==> src/rtl/uart_arb_pkg.sv <==
`default_nettype none
// ============================================================================
//  Module   : uart_arb_pkg
//  Brief    : Shared types and constants for the UART transmit arbiter.
//  Revision : 1.0 - initial release
// ============================================================================
package uart_arb_pkg;

  // Width of one transmitted character
  localparam int BYTE_W = 8;

  // Arbiter message/byte sequencing states
  typedef enum logic [1:0] {
    IDLE    = 2'd0,
    SEND    = 2'd1,
    WAIT_LO = 2'd2,
    WAIT_HI = 2'd3
  } arb_state_e;

  // Bits needed for a counter that must be able to hold max_count itself
  function automatic int cnt_width(input int max_count);
    return (max_count < 2) ? 1 : $clog2(max_count + 1);
  endfunction

endpackage
`default_nettype wire

==> src/rtl/uart_tx_arbiter_rr_pick.sv <==
`default_nettype none
// ============================================================================
//  Module   : rr_pick
//  Brief    : Combinational round-robin selector. Returns the first asserted
//             valid bit at or above the pointer, wrapping at NUM_REQ.
//  Revision : 1.0 - initial release
// ============================================================================
module rr_pick #(
  parameter int NUM_REQ = 4,
  parameter int IDX_W   = $clog2(NUM_REQ)
) (
  input  logic [NUM_REQ-1:0] valid_i,
  input  logic [IDX_W-1:0]   ptr_i,
  output logic               any_o,
  output logic [NUM_REQ-1:0] onehot_o,
  output logic [IDX_W-1:0]   idx_o
);

  localparam logic [IDX_W:0]     N_W = (IDX_W + 1)'(NUM_REQ);
  localparam logic [NUM_REQ-1:0] ONE = NUM_REQ'(1);

  // One spare bit so ptr + offset can exceed NUM_REQ before being wrapped
  logic [IDX_W:0] cand;

  // Scan NUM_REQ candidates starting at the pointer; the first hit wins
  always_comb begin
    any_o = 1'b0;
    idx_o = '0;
    cand  = '0;
    for (int k = 0; k < NUM_REQ; k++) begin
      cand = {1'b0, ptr_i} + (IDX_W + 1)'(k);
      if (cand >= N_W) begin
        cand = cand - N_W;
      end
      if (!any_o && valid_i[cand[IDX_W-1:0]]) begin
        any_o = 1'b1;
        idx_o = cand[IDX_W-1:0];
      end
    end
    onehot_o = any_o ? (ONE << idx_o) : '0;
  end

endmodule
`default_nettype wire

==> src/rtl/uart_tx_arbiter.sv <==
`default_nettype none
// ============================================================================
//  Module   : uart_tx_arbiter
//  Brief    : Round-robin sharing of one UART byte transmitter between
//             NUM_REQ valid/ready/last byte streams. A grant is held for a
//             whole message and the transmitter is paced on its rts output.
//  Revision : 1.0 - initial release
// ============================================================================
module uart_tx_arbiter #(
  parameter int NUM_REQ     = 4,
  parameter int ACK_TIMEOUT = 4
) (
  input  logic                 clk_i,
  input  logic                 arst_n_i,
  input  logic [NUM_REQ-1:0]   req_valid_i,
  input  logic [NUM_REQ*8-1:0] req_data_i,
  input  logic [NUM_REQ-1:0]   req_last_i,
  output logic [NUM_REQ-1:0]   req_ready_o,
  output logic [7:0]           tx_data_o,
  output logic                 tx_ena_o,
  input  logic                 tx_rts_i,
  output logic [NUM_REQ-1:0]   grant_o,
  output logic                 busy_o,
  output logic                 ack_err_o
);

  import uart_arb_pkg::*;

  localparam int               IDX_W    = $clog2(NUM_REQ);
  localparam int               CNT_W    = cnt_width(ACK_TIMEOUT);
  localparam logic [CNT_W-1:0] CNT_MAX  = CNT_W'(ACK_TIMEOUT);
  localparam logic [IDX_W-1:0] LAST_IDX = IDX_W'(NUM_REQ - 1);

  arb_state_e         state_q,  state_d;
  logic [IDX_W-1:0]   rr_ptr_q, rr_ptr_d;
  logic [IDX_W-1:0]   gidx_q,   gidx_d;
  logic [NUM_REQ-1:0] grant_q,  grant_d;
  logic               busy_q,   busy_d;
  logic               last_q,   last_d;
  logic               ena_q,    ena_d;
  logic               err_q,    err_d;
  logic [BYTE_W-1:0]  data_q,   data_d;
  logic [CNT_W-1:0]   cnt_q,    cnt_d;

  logic               pick_any;
  logic [NUM_REQ-1:0] pick_onehot;
  logic [IDX_W-1:0]   pick_idx;
  logic [BYTE_W-1:0]  sel_data;
  logic               sel_valid;
  logic               sel_last;
  logic               send_fire;
  logic [CNT_W-1:0]   cnt_inc;

  rr_pick #(
    .NUM_REQ (NUM_REQ),
    .IDX_W   (IDX_W)
  ) u_rr_pick (
    .valid_i  (req_valid_i),
    .ptr_i    (rr_ptr_q),
    .any_o    (pick_any),
    .onehot_o (pick_onehot),
    .idx_o    (pick_idx)
  );

  // AND-OR mux of the granted requester's byte, valid and last flag
  always_comb begin
    sel_data  = '0;
    sel_valid = 1'b0;
    sel_last  = 1'b0;
    for (int i = 0; i < NUM_REQ; i++) begin
      if (grant_q[i]) begin
        sel_data  = sel_data | req_data_i[i*BYTE_W +: BYTE_W];
        sel_valid = sel_valid | req_valid_i[i];
        sel_last  = sel_last | req_last_i[i];
      end
    end
  end

  // Only the owner sees ready, and only while the transmitter can take a byte
  assign req_ready_o = (state_q == SEND) ? (grant_q & {NUM_REQ{tx_rts_i}}) : '0;
  assign send_fire   = (state_q == SEND) && sel_valid && tx_rts_i;
  assign cnt_inc     = cnt_q + CNT_W'(1);

  // Next-state logic for message sequencing, byte launch and ack supervision
  always_comb begin
    state_d  = state_q;
    rr_ptr_d = rr_ptr_q;
    gidx_d   = gidx_q;
    grant_d  = grant_q;
    busy_d   = busy_q;
    last_d   = last_q;
    ena_d    = 1'b0;
    err_d    = err_q;
    data_d   = data_q;
    cnt_d    = cnt_q;
    case (state_q)
      IDLE: begin
        if (pick_any) begin
          grant_d = pick_onehot;
          gidx_d  = pick_idx;
          busy_d  = 1'b1;
          state_d = SEND;
        end
      end
      SEND: begin
        // data only moves here, when rts says the transmitter is idle
        if (send_fire) begin
          data_d  = sel_data;
          ena_d   = 1'b1;
          last_d  = sel_last;
          cnt_d   = '0;
          state_d = WAIT_LO;
        end
      end
      WAIT_LO: begin
        if (!tx_rts_i) begin
          state_d = WAIT_HI;
        end else begin
          cnt_d = cnt_inc;
          // give up waiting for the ack but still follow rts afterwards
          if (cnt_inc == CNT_MAX) begin
            err_d   = 1'b1;
            state_d = WAIT_HI;
          end
        end
      end
      WAIT_HI: begin
        if (tx_rts_i) begin
          if (!last_q) begin
            state_d = SEND;
          end else begin
            grant_d  = '0;
            busy_d   = 1'b0;
            rr_ptr_d = (gidx_q == LAST_IDX) ? '0 : gidx_q + IDX_W'(1);
            state_d  = IDLE;
          end
        end
      end
      default: state_d = IDLE;
    endcase
  end

  // State and registered outputs; the async reset abandons any partial message
  always_ff @(posedge clk_i or negedge arst_n_i) begin
    if (!arst_n_i) begin
      state_q  <= IDLE;
      rr_ptr_q <= '0;
      gidx_q   <= '0;
      grant_q  <= '0;
      busy_q   <= 1'b0;
      last_q   <= 1'b0;
      ena_q    <= 1'b0;
      err_q    <= 1'b0;
      data_q   <= '0;
      cnt_q    <= '0;
    end else begin
      state_q  <= state_d;
      rr_ptr_q <= rr_ptr_d;
      gidx_q   <= gidx_d;
      grant_q  <= grant_d;
      busy_q   <= busy_d;
      last_q   <= last_d;
      ena_q    <= ena_d;
      err_q    <= err_d;
      data_q   <= data_d;
      cnt_q    <= cnt_d;
    end
  end

  assign tx_data_o = data_q;
  assign tx_ena_o  = ena_q;
  assign grant_o   = grant_q;
  assign busy_o    = busy_q;
  assign ack_err_o = err_q;

endmodule
`default_nettype wire

==> config.mk <==
export PLATFORM = asap7
export DESIGN_NAME = uart_tx_arbiter
export DESIGN_NICKNAME = d
export VERILOG_FILES = /design/src/rtl/uart_arb_pkg.sv /design/src/rtl/uart_tx_arbiter_rr_pick.sv /design/src/rtl/uart_tx_arbiter.sv
export SDC_FILE = /design/constraint.sdc
export NUM_CORES = 1
export LEC_CHECK = 0
export ABC_AREA = 1
export BUFFER_PORTS_ARGS = -buffer_cell BUFx2_ASAP7_75t_R
export CORE_MARGIN = 2.5
export CORE_UTILIZATION = 54
export CORNER = TC
export DETAILED_ROUTE_END_ITERATION = 10
export PLACE_DENSITY = 0.91
export SYNTH_ARGS = -nofsm -noshare
export SYNTH_HDL_FRONTEND = slang
export SYNTH_SLANG_ARGS = --single-unit
==> constraint.sdc <==
# times in ps, capacitances in fF
create_clock -name clk_i -period 330 [get_ports clk_i]
set_input_delay 66 -clock clk_i [delete_from_list [all_inputs] [get_ports clk_i]]
set_output_delay 66 -clock clk_i [all_outputs]
set_load 5 [all_outputs]
==> run metrics <==
status finished clean; critical path required time ~260 ps; Max clock buf depth 2; Setup violations, final 0; xor-xnor portion of the synthesized cell area between 2 and 2.5%; VDD IR-drop max 0.00524 V; CP delay by family, top flip-flops; FF-to-FF Start rr_ptr_q[0]; fraction of the mapped netlist area in adder cells 0%; RD Place Congestion 0.553; top layer reached by signal wires M5; Post-Synthesis Cell Area 28.9 um2; WL final between 700 and 800 um; Hold Vio Cnt, Final 0; CTS tree built; CTS clk-pin slew, worst paths roughly 48 ps; Simple-Gate Fraction of Synth Area 24.6%; M4 wire len 108 um; Fmax around 3100 MHz; fin crit period approximately 320 ps; grt total ovfl 0; commonest non-fill, non-tap cell in the layout BUFx2; worst-path cell with the longest stage delay DFFASRHQNx1; slew margin rel. roughly two thirds; CP Max Fanout 4; Compound-Gate Fraction of Synth Area 30.9%; Worst Clk Skew roughly 6.4 ps; number of CTS-inserted buffers 3; global-route wire length before repair between 1000 and 1500 um; Post-route DRC 0; Max-Cap Viols 0; Synth Warn # 1; Reg2Reg Setup Slack between 15 and 20 ps; Finished Cell Area around 36 um2; DR iter-0 viols 18; total number of vias approximately 2300; die height roughly 12 um; register bit count reported by yosys 25; Routed M3 length about 310 um; FF-to-FF path depth 10; Routed Antenna Nets 0; Final Slew Violations 0; sequential area share after synthesis 32.8%; critical-path cell list INVx2 > NOR2x2 > NAND2x1 > BUFx3 > NOR2x1 > BUFx2; largest family of logic cells by synthesized area compound AO/OA/AOI/OAI gates; Cell Pwr Density 20100 nW/um2; Core ar. about 50 um2; WL/cell approximately 1.9 um; fin util 71.5%; Setup CP Type reg -> out; r2r endpoint state_q[0]; library cells used by synthesis 29; Mapped Cells approximately 230; M2 Wirelength around 240 um; Die W between 10 and 15 um; pin count of the biggest net entering global routing 26; startpoint types flip-flop; vias in the first global route 2163; Antenna Diode Count 0; drt via density between 6 and 7; share of cells above drive strength 1 between 30% and 40%; Worst Tran Pin Value around 110 ps; dpl cells between 300 and 400; Buf+Inv Stages, Crit Path 3; Mean Syn Cell Area roughly 0.13 um2; H-tree Lvls 1; total power around 0.73 mW; CP peak stage delay 76 ps; Die Area between 150 and 200 um2; total track usage about 5.6%; post-DP HPWL between 500 and 600 um; fin crit share ~97%; Root Driver BUFx2; initial core utilization a little under three fifths; fin cells 369; Critical Path AT between 200 and 300 ps; port buffer count 61; most frequent cells in the layout 64 x BUFx2, 31 x INVx1, 26 x NOR2x1; worst skew pair latency about 53 ps; dpl cell area 35.6 um2; I/O pin count 62; Area Overhead vs Synth 25.7%; CP Capture Type output pin; Initial DRT Pass Iterations 4; # rows 26; Hold/Removal Path Class in -> async; TritonCTS Sinks 25; hold_ws 21.5 ps; Nets between 300 and 400; Leak between 20 and 25 nW
-- layer usage --
metal  vias up  track usage [%]
M7           -                0
M5           0             1.75
M3         177             10.6
M1         896                -
M2        1237             12.5
M6           0                0
M4          23             2.34
-- cell usage after synthesis --
| cell | count | area share [%] |
|---|---|---|
| BUFx2 | 5 | 1.3 |
| BUFx12f | 2 | 1.8 |
| AO211x2 | 1 | 0.81 |
| XOR2x2 | 2 | 1.1 |
| NAND3x1 | 1 | 0.55 |
| NAND2x2 | 2 | 1.0 |
| NOR2x2 | 4 | 2.0 |
| OR3x1 | 2 | 0.61 |
| NAND2x1 | 25 | 7.6 |
| INVx3 | 2 | 0.50 |
| INVx1 | 31 | 4.7 |
| AO221x1 | 1 | 0.50 |
| NOR3x1 | 2 | 1.1 |
| OAI21x1 | 25 | 10 |
| INVx2 | 1 | 0.20 |
| XNOR2x1 | 1 | 0.61 |
| OA21x2 | 11 | 3.9 |
| TIEHIx1 | 1 | 0.15 |
| AOI21x1 | 5 | 2.0 |
| DFFASRHQNx1 | 25 | 33 |
| AO21x1 | 15 | 4.5 |
| AND2x2 | 7 | 2.1 |
| NOR2x1 | 27 | 8.2 |
| INVx8 | 1 | 0.50 |
| AND3x1 | 3 | 0.91 |
| AND2x4 | 1 | 0.50 |
| AO22x1 | 20 | 9.1 |
| XNOR2x2 | 1 | 0.55 |
| BUFx3 | 1 | 0.30 |
-- registers in the layout, indices dropped and copies added (netlist names) --
signal     cells
tx_ena_o       1
tx_data_o      8
gidx_q         2
ack_err_o      1
rr_ptr_q       2
grant_o        4
state_q        2
busy_o         1
cnt_q          3
last_q         1
-- worst max path at each step --
stage | startpoint | end | slack, ps | depth (start not counted)
floorplan | rr_ptr_q[0] | state_q[0] | 40 | 10
global placement | rr_ptr_q[0] | state_q[0] | 26 | 10
detailed placement | rr_ptr_q[0] | state_q[0] | 20 | 10
CTS | state_q[1] | req_ready_o[1] | 7 | 6
global route | state_q[1] | req_ready_o[1] | -0.2 | 6
finish | state_q[1] | req_ready_o[1] | 10 | 6
-- report_power, final --
part,internal [mW],switching [mW],leakage (nW)
Sequential,0.137,0.0275,4.13
Combinational,0.203,0.320,20.3
Clock,0.0110,0.0293,0.307
-- cells by family (layout without fill, tap and decap cells) --
logic type	count (synthesis)	in the layout
xor gates and xnor gates	4	4
AOI/OAI and AO/OA	78	78
DFF	25	25
buffers and inverters	43	111
other	1	25
and+or+nand+nor	74	74
-- metrics by stage --
| step | setup WS (ps) | TNS [ps] |
|---|---|---|
| 2_1_floorplan | 40.1 | 0 |
| 3_3_place_gp | 26.2 | 0 |
| 3_5_place_dp | 20.1 | 0 |
| 4_1_cts | 7.41 | 0 |
| 5_1_grt | -0.246 | -0.246 |
| 6_report | 10.0 | 0 |
-- cell type report --
class | instances | area (um2)
multi-input cells | 156 | 16.8
flip-flops and latches | 25 | 9.48
inverters | 35 | 1.71
clock buffers | 3 | 0.219
tie cells | 25 | 1.09
well taps | 52 | 1.52
repair buffers | 72 | 5.47
clock inverters | 1 | 0.0875
fillers | 270 | 14.5
-- timing repair --
| item | CTS | global route |
|---|---|---|
| pin swaps | 0 | 1 |
| hold endpoints to repair | 0 | 0 |
| gates resized for setup | 0 | 1 |
| setup buffers | 3 | 1 |
| hold buffers | 0 | 0 |
| endpoints found under the setup margin | 4 | 4 |
(Power assumes the default switching activity.)
